<file path="config.mk">
export PLATFORM = ihp-sg13g2
export DESIGN_NAME = mant_btn_debounce
export DESIGN_NICKNAME = d
export VERILOG_FILES = /design/src/rtl/mant_pkg.sv /design/src/rtl/sync_2ff.sv /design/src/rtl/mant_btn_debounce.sv
export SDC_FILE = /design/constraint.sdc
export NUM_CORES = 1
export LEC_CHECK = 0
export CAP_MARGIN = 5
export CORE_AREA = 35 35 98 101
export DETAILED_ROUTE_END_ITERATION = 8
export DIE_AREA = 0 0 133 136
export DONT_BUFFER_PORTS = 1
export PLACE_DENSITY = 0.56
export SLEW_MARGIN = 20
export SYNTH_ARGS = -nofsm -noshare
export SYNTH_HDL_FRONTEND = slang
export SYNTH_SLANG_ARGS = --single-unit
</file>
<file path="constraint.sdc">
create_clock -name clk -period 1.64 [get_ports clk]
set_clock_uncertainty 0.1 [all_clocks]
set_input_delay 0.164 -clock clk [delete_from_list [all_inputs] [get_ports clk]]
set_output_delay 0.164 -clock clk [all_outputs]
set_load 0.02 [all_outputs]
</file>
<file path="src/rtl/mant_pkg.sv">
// mant_pkg: shared types and defaults for the maintenance-mode front end
package mant_pkg;
  typedef enum logic [1:0] {IDLE, ARMING, ACTIVE, RELEASING} deb_state_t;
  localparam int MANT_DEBOUNCE_CYCLES = 4;
endpackage

</file>
<file path="src/rtl/sync_2ff.sv">
// sync_2ff: 1-bit two-flop synchronizer for asynchronous board inputs
module sync_2ff (
  input  logic clk,
  input  logic rst,
  input  logic d,
  output logic q
);
  logic meta;
  // shift the async input through two flops; rst is active-low and asynchronous
  always_ff @(posedge clk or negedge rst)
    if (!rst) {q, meta} <= 2'b00;
    else {q, meta} <= {meta, d};
endmodule

</file>
<file path="src/rtl/mant_btn_debounce.sv">
// mant_btn_debounce: synchronize and debounce the maintenance switch into a clean level m
module mant_btn_debounce
  import mant_pkg::*;
#(
  parameter int DEBOUNCE_CYCLES = MANT_DEBOUNCE_CYCLES,
  parameter int GLITCH_W = 8
) (
  input  logic                clk,
  input  logic                rst,
  input  logic                btn_raw,
  output logic                m,
  output logic                m_pulse,
  output logic [GLITCH_W-1:0] glitch_cnt,
  output logic                busy
);
  localparam int CW = $clog2(DEBOUNCE_CYCLES);
  localparam logic [CW-1:0] CNT_MAX = CW'(DEBOUNCE_CYCLES - 1);
  deb_state_t state, state_d;
  logic [CW-1:0] cnt;
  logic s, glitch_hit;
  sync_2ff u_sync (.clk(clk), .rst(rst), .d(btn_raw), .q(s));
  // encoding puts m on bit 1 and busy on bit 0, so both come straight off flops
  assign m = state[1];
  assign busy = state[0];
  // next-state: qualify s against the accepted level, flag aborted qualifications
  always_comb begin
    state_d = state;
    glitch_hit = 1'b0;
    case (state)
      IDLE:      state_d = s ? ARMING : IDLE;
      ARMING:    begin
        glitch_hit = !s;
        state_d = !s ? IDLE : (cnt == CNT_MAX ? ACTIVE : ARMING);
      end
      ACTIVE:    state_d = s ? ACTIVE : RELEASING;
      RELEASING: begin
        glitch_hit = s;
        state_d = s ? ACTIVE : (cnt == CNT_MAX ? IDLE : RELEASING);
      end
      default:   state_d = IDLE;
    endcase
  end
  // state, qualification counter (cleared on entry), press strobe and saturating glitch count
  always_ff @(posedge clk or negedge rst)
    if (!rst) begin
      state <= IDLE;
      cnt <= '0;
      m_pulse <= 1'b0;
      glitch_cnt <= '0;
    end else begin
      state <= state_d;
      cnt <= (state_d != state) ? '0 : (busy ? cnt + CW'(1) : cnt);
      m_pulse <= (state == ARMING) && (state_d == ACTIVE);
      if (glitch_hit && !(&glitch_cnt)) glitch_cnt <= glitch_cnt + GLITCH_W'(1);
    end
endmodule
</file>
# --- Word level (Yosys, flattened, before mapping) ---
# Index checks and enable logic that the tools add are counted.
op_classes:
  muxes: 10
  n_addsub: 2
  n_eq_ne: 6
  reduce_logical: 7
op_table:
  columns: ["cell", "n"]
  rows:
  - ["2-bit two-way mux", 6]
  - ["8-bit by 1-bit adder with 8-bit output (second input constant)", 1]
  - ["2-bit == test (second input constant)", 4]
  - ["2-bit case mux with 4 select lines", 1]
  - ["8-bit AND reduction", 1]
  - ["2-bit by 1-bit adder with 2-bit output (second input constant)", 1]
  - ["2-bit by 1-bit == test with 1-bit output (second input constant)", 1]
  - ["1-bit logical AND", 2]
  - ["1-bit zero test", 2]
  - ["2-bit zero test", 1]
  - ["1-bit two-way mux", 2]
  - ["2-bit inequality test", 1]
  - ["1-bit case mux with 2 select lines", 1]
  - ["2-bit nonzero test", 1]
word_totals:
  wordCells: 31
  in_bits: 3
  regBits: 15
  output_inout_bits: 11

# --- Logic depth before layout (Yosys ltp) ---
# Gate-level depths: netlist of run 1.
depth:
  ltp_word: 6
  ltp_mapped: 5
  mapped_depth_nobuf: 4

# --- Modules after synthesis ---
# Synthesis of run 1 repeated with hierarchy kept, for this count alone.
unflattened:
  hier_cells: 61
  hier_area_um2: 1213.8
modules_own_cells:
  columns: ["mod", "seq_area_each_um2", "n_inst", "area_each_um2", "cells_each"]
  rows:
  - ["mant_btn_debounce", 636.9, 1, 1115.9, 59]
  - ["sync_2ff", 98.0, 1, 98.0, 2]

# --- Worst setup path before layout of run 1 ---
# Ideal clock, no wire load.
synth_timing:
  path_kind: "register to register"
  startpoint: "reg state[1]"
  endpoint: "reg glitch_cnt[6]"
  path_stages_with_launch: 5
  t_arrival_ns: 0.921
  path_buffers: 0
  setup_ns: 0.120
  period_less_slack_ns: 1.141
  required_time_ns: 1.420
  path_slack_ns: 0.499
  path_cell_list: "dfrbpq_1 xor2_1 nor4_2 nand2_2 mux2_1"
synth_between:
  elab_chain_len: 3
  elab_cells_between_ends: 4
  classes_between: "eq/ne: 2; mux: 1; reduce/logical: 1"
synth_lines:
  columns: ["element", "line", "text"]
  rows:
  - ["from (decl)", "mant_btn_debounce.sv:18", "deb_state_t state, state_d;"]
  - ["from (signal assigned)", "mant_btn_debounce.sv:51", "state <= state_d;"]
  - ["2-bit == test / 2-bit by 1-bit == test with 1-bit output (equally long branches)", "mant_btn_debounce.sv:29", "case (state)"]
  - ["1-bit case mux with 2 select lines *", "mant_btn_debounce.sv:29", null]
  - ["1-bit logical AND *", "mant_btn_debounce.sv:54", "if (glitch_hit && !(&glitch_cnt)) glitch_cnt <= glitch_cnt + GLITCH_W'(1);"]
  - ["to (signal assigned)", "mant_btn_debounce.sv:54", null]
  - ["to (decl)", "mant_btn_debounce.sv:13", "output logic [GLITCH_W-1:0] glitch_cnt,"]
# Mark *: on every way between the ends. The rest lies on a longest branch, timed or not.
# A chain may end at the register's enable or synchronous reset.

# --- Worst setup path in the final report of run 1 ---
# Same ends and word-level chain as after synthesis.

==> out/results.txt, run 1 <==
GP Congestion -> 0.464
initial antenna violation count -> 0
largest net degree at the start of global routing -> 16
Std-Cell Rows -> 16
endpoints failing setup -> 0
XOR/XNOR share of the synthesized area -> 5.99%
total negative setup slack -> 0 ns
R2R cell count -> 4
# hold bufs at CTS -> 2
crit path kind -> register to register
CP arrival -> 1.24 ns
Reg area -> 735 um2
post-CTS sizing -> 0
first-pass GRT wire length -> 3330 um
Synth top area share -> 60.6%
mean post-synth cell area -> 19.9 um2
fin crit period -> 1.26 ns
Crit-path slowest cell -> dfrbpq_1
Hold Path Cell Cnt -> 0
Reg clk slew, reported paths -> 0.05 ns
Synth Register Bits -> 15
Hold Fails Final Rpt -> 0
fin crit share -> 76.7%
initial DRC count -> 20
switching power -> 332 uW
FMAX -> 795 MHz
CTS tree -> done
Worst Hold Launch -> u_sync.meta$_DFF_PN0_
Critical Path Max Stage Delay -> 0.30 ns
Clk network pwr share -> 13.3%
Root Driver -> buf_2
startpoint types -> register
I/O pins -> 14
Max Cap Viol -> 0
Die Footprint -> 0.0181 mm2
Cell variety after synth -> 22
Vias/cell -> 6.49
post-synthesis simple-gate area fraction -> 22.5%
GRT Util Overall -> 1.88%
yosys warns -> 1
Synth area leader -> dfrbpq_1
flop2flop setup slack -> 0.38 ns
Starting Density -> 31.9%
worst vdd ir -> 3.20 mV
Area growth syn-to-layout -> 8.08%
Num CTS Buffers -> 5
grt ovf -> 0
Filler cells -> 245
Seq/Total Area, Yosys -> 60.6%
count of antenna-violating nets left after detailed routing -> 0
DRC viols -> 0
Clock Sinks -> 15
Clock Path Buffers -> 2
CP Max Fanout -> 7
CTS HTree Levels -> 2
post-synthesis compound-gate area fraction -> 5.99%
first drt pass iteration count -> 4
Rel. slew slack -> 87.6%
Cell Area, Synth -> 0.00121 mm2
P_int -> 796 uW
Post-Syn Nets -> 64
placed insts -> 61
Clk Latency, worst-skew pair -> 0.20 ns
Slew @ Worst Pin -> 0.312 ns
largest family of logic cells by synthesized area -> simple AND/OR/NAND/NOR gates
routed wire length -> 2340 um
Detail Placement HPWL -> 1700 um
multiplexer share of the synthesized area -> 2.99%
cells along the critical path -> xor2_1 -> nor4_2 -> nand2_2 -> mux2_1
Avg WL per Cell -> 32.9 um
die width -> 133 um
Post-Synthesis Cells -> 61
layout cell share with drive strength beyond 1 -> 11.3%
leakage power -> 161 nW
Die Y -> 136 um
Comb pwr share -> 16.5%
Hold WC Path Type -> register to register
fin cells -> 71
Slew Viols, Final -> 0
NumNets Final -> 75
ranking of synthesized cells by area -> dfrbpq_1 (61%), nand3_1 (3.7%), xnor2_1 (3.6%)
# Taps -> 0
fin util -> 34.4%
Ant. Diodes -> 0
CP Capture Type -> register
PortBufs -> 0
status -> complete, no violations
post-CTS setup buffers -> 0
Hold Crit Endpoint -> u_sync.q$_DFF_PN0_
area of the multi-input gates -> 454 um2
switch share -> 29.4%
vias in the first global route -> 453
Seq pwr share -> 70.1%
FF-to-FF End -> glitch_cnt[6]$_DFFE_PN0P_
RSZ-0062 raised after global routing -> no
P per Cell Area -> 862 mW/mm2
pre-CTS setup slack -> 0.365 ns
via count -> 461
CORE AREA -> 0.00380 mm2
Reg2Reg Launch Point -> state[1]$_DFF_PN0_
max-fanout violation count -> 0
Worst Path Required -> 1.62 ns
Final Worst Setup Slack -> 0.382 ns
hold_ws -> 0.0921 ns
-- layout by cell type (no fill, tap or decap) --
cell           count
dfrbpq_1          15
nand3_1            5
nand2_1            5
buf_2              5
inv_1              4
nand2b_1           4
o21ai_1            4
a21oi_1            4
xnor2_1            3
buf_1              3
xor2_1             2
mux2_1             2
nor2_1             2
nand4_1            2
dlygate4sd3_1      2
and2_1             1
nor3_1             1
or4_1              1
nand3b_1           1
nor4_2             1
nand2_2            1
nor3_2             1
and4_1             1
nor2b_1            1
-- routing by layer --
metal	part of all wire, %	up-vias	global-route usage, %	wire [um]
Metal1	-	245	-	-
Metal5	0	-	0	0
Metal2	59	206	5.07	1380
Metal3	39	10	2.74	916
Metal4	1.8	0	0	42
-- flip-flops by register name (all words and copies together), names as in the netlist --
name / cells
cnt: 2
glitch_cnt: 8
m_pulse: 1
u_sync.meta: 1
state: 2
u_sync.q: 1
-- cell type report --
cell class | instances | area share, %
Clock inverter | 1 | 0.416
Multi-Input combinational cell | 42 | 34.6
Timing Repair Buffer | 5 | 4.16
Inverter | 3 | 1.25
Sequential cell | 15 | 56.1
Clock buffer | 5 | 3.46
-- power groups by stage --
stage	sequential (mW)	combinational (mW)	clock, mW
6_report	0.792	0.187	0.151
3_5_place_dp	0.813	0.175	0
5_1_grt	0.815	0.209	0.169
2_1_floorplan	0.764	0.148	0
3_3_place_gp	0.804	0.165	0
4_1_cts	0.804	0.186	0.156
-- how the worst max path moves through the flow --
stage | endpoint | slack [ns] | cells after the start | startpoint
5_1_grt | glitch_cnt[6]$_DFFE_PN0P_ | 0.30 | 4 | state[1]$_DFF_PN0_
3_5_place_dp | glitch_cnt[6]$_DFFE_PN0P_ | 0.37 | 4 | state[1]$_DFF_PN0_
6_report | glitch_cnt[6]$_DFFE_PN0P_ | 0.38 | 4 | state[1]$_DFF_PN0_
3_3_place_gp | glitch_cnt[6]$_DFFE_PN0P_ | 0.40 | 4 | state[1]$_DFF_PN0_
2_1_floorplan | glitch_cnt[6]$_DFFE_PN0P_ | 0.50 | 4 | state[1]$_DFF_PN0_
4_1_cts | glitch_cnt[6]$_DFFE_PN0P_ | 0.37 | 4 | state[1]$_DFF_PN0_
-- Yosys cell counts (all sizes together) --
library cell   n
dfrbpq        15
nand2          6
nand3          5
a21oi          4
nand2b         4
o21ai          4
inv            3
xnor2          3
mux2           2
nand4          2
nor2           2
nor3           2
xor2           2
and2           1
and4           1
buf            1
nand3b         1
nor2b          1
nor4           1
or4            1
-- cell families after synthesis --
logic type	count (synthesis)
mux	2
xor+xnor	5
flops	15
simple gates	27
compound gates	8
buf+inv	4
-- per-stage QoR --
stage	power [mW]	cell area [um2]
3_3_place_gp	0.969	1210
3_5_place_dp	0.987	1210
6_report	1.13	1310
4_1_cts	1.15	1300
2_1_floorplan	0.913	1210
5_1_grt	1.19	1310
-- critical path, delay by kind of cell, from the launching register on --
| kind | cells | cell delay (ns) |
|---|---|---|
| flops | 1 | 0.30 |
| simple gates | 2 | 0.36 |
| mux | 1 | 0.13 |
| xor+xnor | 1 | 0.26 |
No activity file was read; power rests on OpenSTA's default activity.
==> run 2, diff against run 1 <==
Settings changed: PLACE_DENSITY 0.56 to 0.58.
Clock period 1.64 ns to 1.1 ns, I/O delays scaled along.
==> out/results.txt, run 2 (synthesis results as in run 1) <==
max reg flops -> 8 (unchanged)
P per Cell Area -> 1230 mW/mm2 (was 862 mW/mm2)
top sig layer -> Metal3 (was Metal4)
most frequent cells in the layout -> dfrbpq_1 (15), buf_1 (13), buf_2 (6) (was dfrbpq_1 (15), nand3_1 (5), nand2_1 (5), buf_2 (5))
post-CTS sizing -> 0 (unchanged)
Die Y -> 136 um (unchanged)
RSZ-0062 raised after global routing -> no (unchanged)
crit path kind -> primary input to async pin (was register to register)
Starting Density -> 31.9% (unchanged)
status -> complete, no violations (unchanged)
fin crit share -> 92.7%
Die Footprint -> 0.0181 mm2 (unchanged)
GRT Util Overall -> 1.78% (was 1.88%)
CP Max Fanout -> 8 (was 7)
initial DRC count -> 31 (was 20)
Routed Metal3 length -> 900 um (was 916 um)
leakage power -> 156 nW (was 161 nW)
Hold WC Path Type -> register to register (unchanged)
CORE AREA -> 0.00380 mm2 (unchanged)
CP Capture Type -> async pin (was register)
routed wire length -> 2160 um (was 2340 um)
DRT Metal2 WL -> 1260 um (was 1380 um)
# Taps -> 0 (unchanged)
Detail Placement HPWL -> 1670 um (was 1700 um)
die width -> 133 um (unchanged)
I/O pins -> 14 (unchanged)
fin crit period -> 1.02 ns
FF-to-FF End -> glitch_cnt[6]$_DFFE_PN0P_ (unchanged)
PortBufs -> 0 (unchanged)
fin cells -> 82 (was 71)
Worst Hold Launch -> u_sync.meta$_DFF_PN0_ (unchanged)
Reg clk slew, reported paths -> 0.04 ns (was 0.05 ns)
biggest registers after layout -> glitch_cnt: 8 flops, cnt: 2 flops, state: 2 flops (unchanged)
Clock Path Buffers -> 2 (unchanged)
Area growth syn-to-layout -> 14.8% (was 8.08%)
CTS HTree Levels -> 2 (unchanged)
WL Metal4 -> 0 um (was 42 um)
Hold Crit Endpoint -> u_sync.q$_DFF_PN0_ (unchanged)
NumNets Final -> 86 (was 75)
Clk Latency, worst-skew pair -> 0.18 ns (was 0.20 ns)
Avg WL per Cell -> 26.3 um (was 32.9 um)
Clock Sinks -> 15 (unchanged)
first drt pass iteration count -> 3 (was 4)
R2R cell count -> 4 (unchanged)
Vias/cell -> 5.88 (was 6.49)
initial antenna violation count -> 0 (unchanged)
commonest non-fill, non-tap cell in the layout -> dfrbpq_1 (unchanged)
endpoints failing setup -> 0 (unchanged)
grt ovf -> 0 (unchanged)
Root Driver -> buf_2 (unchanged)
largest net degree at the start of global routing -> 16 (unchanged)
CP arrival -> 0.92 ns (was 1.24 ns)
Hold Path Cell Cnt -> 0 (unchanged)
Std-Cell Rows -> 16 (unchanged)
max-fanout violation count -> 0 (unchanged)
flop2flop setup slack -> 0.09 ns (was 0.38 ns)
placed insts -> 72 (was 61)
Ant. Diodes -> 0 (unchanged)
Rel. slew slack -> 91.2% (was 87.6%)
layout cell share with drive strength beyond 1 -> 11.0% (was 11.3%)
startpoint types -> primary input (was register)
total negative setup slack -> 0 ns (unchanged)
count of antenna-violating nets left after detailed routing -> 0 (unchanged)
Reg2Reg Launch Point -> u_sync.q$_DFF_PN0_ (was state[1]$_DFF_PN0_)
hold_ws -> 0.0963 ns (was 0.0921 ns)
via count -> 482 (was 461)
Num CTS Buffers -> 5 (unchanged)
Hold Fails Final Rpt -> 0 (unchanged)
DRC viols -> 0 (unchanged)
Max Cap Viol -> 0 (unchanged)
CTS tree -> done (unchanged)
vias in the first global route -> 493 (was 453)
post-CTS setup buffers -> 0 (unchanged)
worst vdd ir -> 7.24 mV (was 3.20 mV)
Slew @ Worst Pin -> 0.220 ns (was 0.312 ns)
GP Congestion -> 0.464 (about the same)
largest reg by FF count -> glitch_cnt (unchanged)
Slew Viols, Final -> 0 (unchanged)
Worst Path Required -> 1.00 ns (was 1.62 ns)
first-pass GRT wire length -> 3300 um (was 3330 um)
FMAX -> 980 MHz
==> run 2: report_power, final <==
part	internal, mW	switching [mW]	total [mW]
clock	0.0923	0.119	0.211
combinational	0.175	0.292	0.467
sequential	0.965	0.0737	1.04
total	1.23	0.485	1.72
==> run 2: critical path, stage by stage <==
cell,delay [ns]
dlygate4sd3_1,0.35
buf_1,0.21
buf_1,0.26
==> run 2: what timing repair did <==
action                     CTS  global route
hold buffers                 2             0
setup endpoints to repair    0             0
hold endpoints to repair    16             0
==> run 2: layer usage <==
layer   vias up  GRT usage, %
Metal2      214          4.72
Metal1      268             -
Metal3        0          2.66
Metal5        -             0
Metal4        0             0
==> run 2: area by class of cell <==
type | instances | area (um2)
clock buffer | 5 | 45.4
clock inverter | 1 | 5.44
fill | 244 | 2410
inverter | 3 | 16.3
multi-input combinational | 42 | 454
sequential | 15 | 735
timing repair buffer | 16 | 136
==> run 2: worst max path at each step <==
| stage | from | to | slack [ns] | depth (start not counted) |
|---|---|---|---|---|
| CTS | u_sync.q$_DFF_PN0_ | glitch_cnt[6]$_DFFE_PN0P_ | 0.09 | 4 |
| global placement | glitch_cnt[0]$_DFFE_PN0P_ | glitch_cnt[6]$_DFFE_PN0P_ | 0.13 | 4 |
| detailed placement | u_sync.q$_DFF_PN0_ | glitch_cnt[6]$_DFFE_PN0P_ | 0.11 | 4 |
| global route | u_sync.q$_DFF_PN0_ | glitch_cnt[6]$_DFFE_PN0P_ | 0.01 | 4 |
| finish | rst | u_sync.q$_DFF_PN0_ | 0.08 | 3 |
| floorplan | state[1]$_DFF_PN0_ | glitch_cnt[6]$_DFFE_PN0P_ | 0.004 | 4 |
==> run 2: through the flow <==
stage	instance area [um2]	total power, mW	utilization [%]	setup WS (ns)
global placement	1290	1.51	34.0	0.127
finish	1390	1.72	36.6	0.0801
floorplan	1210	1.36	-	0.00407
global route	1390	1.82	36.6	0.0120
detailed placement	1290	1.52	34.0	0.106
CTS	1380	1.74	36.2	0.0888
==> run 3, diff against run 2 <==
Settings changed: PLACE_DENSITY 0.58 to not set.
==> out/results.txt, run 3 (synthesis results as in run 1) <==
status -> complete, no violations (unchanged)
initial DRC count -> 30 (was 31)
die width -> 133 um (unchanged)
Final Worst Setup Slack -> 0.0975 ns (was 0.0801 ns)
Rel. slew slack -> 90.6% (was 91.2%)
GP Congestion -> 0.468 (was 0.464)
Area growth syn-to-layout -> 15.0% (was 14.8%)
Detail Placement HPWL -> 1800 um (was 1670 um)
Vias/cell -> 5.80 (was 5.88)
fin util -> 36.6% (about the same)
post-CTS setup buffers -> 0 (unchanged)
crit path kind -> register to register (was primary input to async pin)
commonest non-fill, non-tap cell in the layout -> dfrbpq_1 (unchanged)
P per Cell Area -> 1240 mW/mm2 (was 1230 mW/mm2)
P_int -> 1.23 mW (about the same)
CTS tree -> done (unchanged)
most frequent cells in the layout -> dfrbpq_1 (15), buf_1 (12), buf_2 (7) (was dfrbpq_1 (15), buf_1 (13), buf_2 (6))
fin area -> 0.00139 mm2 (about the same)
Root Driver -> buf_2 (unchanged)
largest net degree at the start of global routing -> 16 (unchanged)
Starting Density -> 31.9% (unchanged)
Hold WC Path Type -> register to register (unchanged)
NumNets Final -> 86 (unchanged)
max-fanout violation count -> 0 (unchanged)
Slew @ Worst Pin -> 0.236 ns (was 0.220 ns)
total negative setup slack -> 0 ns (unchanged)
Hold Path Cell Cnt -> 0 (unchanged)
Die Footprint -> 0.0181 mm2 (unchanged)
worst vdd ir -> 5.90 mV (was 7.24 mV)
max reg flops -> 8 (unchanged)
vias in the first global route -> 515 (was 493)
Post-DP Area -> 0.00129 mm2 (unchanged)
Tot Pwr -> 1.72 mW (about the same)
Ant. Diodes -> 0 (unchanged)
Slew Viols, Final -> 0 (unchanged)
# Taps -> 0 (unchanged)
Seq pwr share -> 60.3% (was 60.5%)
Clk Latency, worst-skew pair -> 0.17 ns (was 0.18 ns)
pre-CTS setup slack -> 0.108 ns (was 0.106 ns)
CP Capture Type -> register (was async pin)
switching power -> 492 uW (was 485 uW)
first-pass GRT wire length -> 3320 um (was 3300 um)
startpoint types -> register (was primary input)
routed wire length -> 2310 um (was 2160 um)
Num CTS Buffers -> 5 (unchanged)
initial antenna violation count -> 0 (unchanged)
Die Y -> 136 um (unchanged)
fin crit period -> 1.00 ns (was 1.02 ns)
via count -> 476 (was 482)
RSZ-0062 raised after global routing -> no (unchanged)
Max Cap Viol -> 0 (unchanged)
I/O pins -> 14 (unchanged)
count of antenna-violating nets left after detailed routing -> 0 (unchanged)
GRT Util Overall -> 1.81% (was 1.78%)
largest reg by FF count -> glitch_cnt (unchanged)
FMAX -> 997 MHz (was 980 MHz)
endpoints failing setup -> 0 (unchanged)
CORE AREA -> 0.00380 mm2 (unchanged)
Worst Path Required -> 1.06 ns (was 1.00 ns)
Comb pwr share -> 27.9% (was 27.2%)
Clk network pwr share -> 11.8% (was 12.3%)
CP Max Fanout -> 4 (was 8)
DRC viols -> 0 (unchanged)
Avg WL per Cell -> 28.2 um (was 26.3 um)
biggest registers after layout -> glitch_cnt: 8 flops, cnt: 2 flops, state: 2 flops (unchanged)
fin crit share -> 91.1% (was 92.7%)
Clock Sinks -> 15 (unchanged)
R2R cell count -> 4 (unchanged)
Hold Fails Final Rpt -> 0 (unchanged)
leakage power -> 156 nW (about the same)
PortBufs -> 0 (unchanged)
Std-Cell Rows -> 16 (unchanged)
CP arrival -> 0.96 ns (was 0.92 ns)
switch share -> 28.5% (was 28.2%)
first drt pass iteration count -> 4 (was 3)
Reg clk slew, reported paths -> 0.04 ns (about the same)
Clock Path Buffers -> 2 (unchanged)
grt ovf -> 0 (unchanged)
CTS HTree Levels -> 2 (unchanged)
layout cell share with drive strength beyond 1 -> 12.2% (was 11.0%)
## run 3: cell count changes in the layout (fill, tap and decap cells not counted)
cell	change
buf_2	+1
buf_1	-1
## run 3: metal layers
layer	up-vias	routed length [um]	GRT usage, %	share of wire, %
Metal2	204	1190	4.18	52
Metal3	4	1100	3.17	47
Metal4	0	22	0	0.95
Metal1	268	-	-	-
Metal5	-	0	0	0
## run 3: power by group through the flow
stage | clock [mW] | sequential (mW) | combinational [mW]
6_report | 0.204 | 1.04 | 0.482
5_1_grt | 0.229 | 1.05 | 0.543
4_1_cts | 0.210 | 1.04 | 0.498
3_5_place_dp | 0 | 1.05 | 0.481
3_3_place_gp | 0 | 1.04 | 0.470
2_1_floorplan | 0 | 1.14 | 0.224
## run 3: final timing paths
kind,start,end,slack [ns]
setup / recovery,state[1]$_DFF_PN0_,glitch_cnt[6]$_DFFE_PN0P_,0.1
hold / removal,u_sync.meta$_DFF_PN0_,u_sync.q$_DFF_PN0_,0.10
setup reg to reg,state[1]$_DFF_PN0_,glitch_cnt[6]$_DFFE_PN0P_,0.1
hold reg to reg,u_sync.meta$_DFF_PN0_,u_sync.q$_DFF_PN0_,0.10
max in group asynchronous,rst,glitch_cnt[2]$_DFFE_PN0P_,0.13
min in group asynchronous,rst,glitch_cnt[5]$_DFFE_PN0P_,0.57
## run 3: final cells by class
type / count / area (um2)
clock inverter: 1 / 5.44
inverter: 3 / 16.3
fill: 246 / 2410
clock buffer: 5 / 45.4
timing repair buffer: 16 / 138
multi-input combinational: 42 / 454
sequential: 15 / 735
## run 3: worst max-delay path, stage by stage, from the launching register on
cell	delay, ns
dfrbpq_1	0.22
xor2_1	0.14
nor4_2	0.20
nand2_2	0.09
mux2_1	0.13
## run 3: what timing repair did
action                                  4_1_cts  5_1_grt
hold endpoints to repair                     16        0
endpoints found under the setup margin        0        2
gates resized for setup                       0        1
hold buffers                                  2        0
## run 3: metrics by stage
| stage | hold slack, ns | std cells |
|---|---|---|
| 3_5_place_dp | 0.0428 | 72 |
| 4_1_cts | 0.104 | 80 |
| 5_1_grt | 0.112 | 82 |
| 3_3_place_gp | 0.0428 | 72 |
| 2_1_floorplan | 0.0422 | 61 |
| 6_report | 0.102 | 82 |
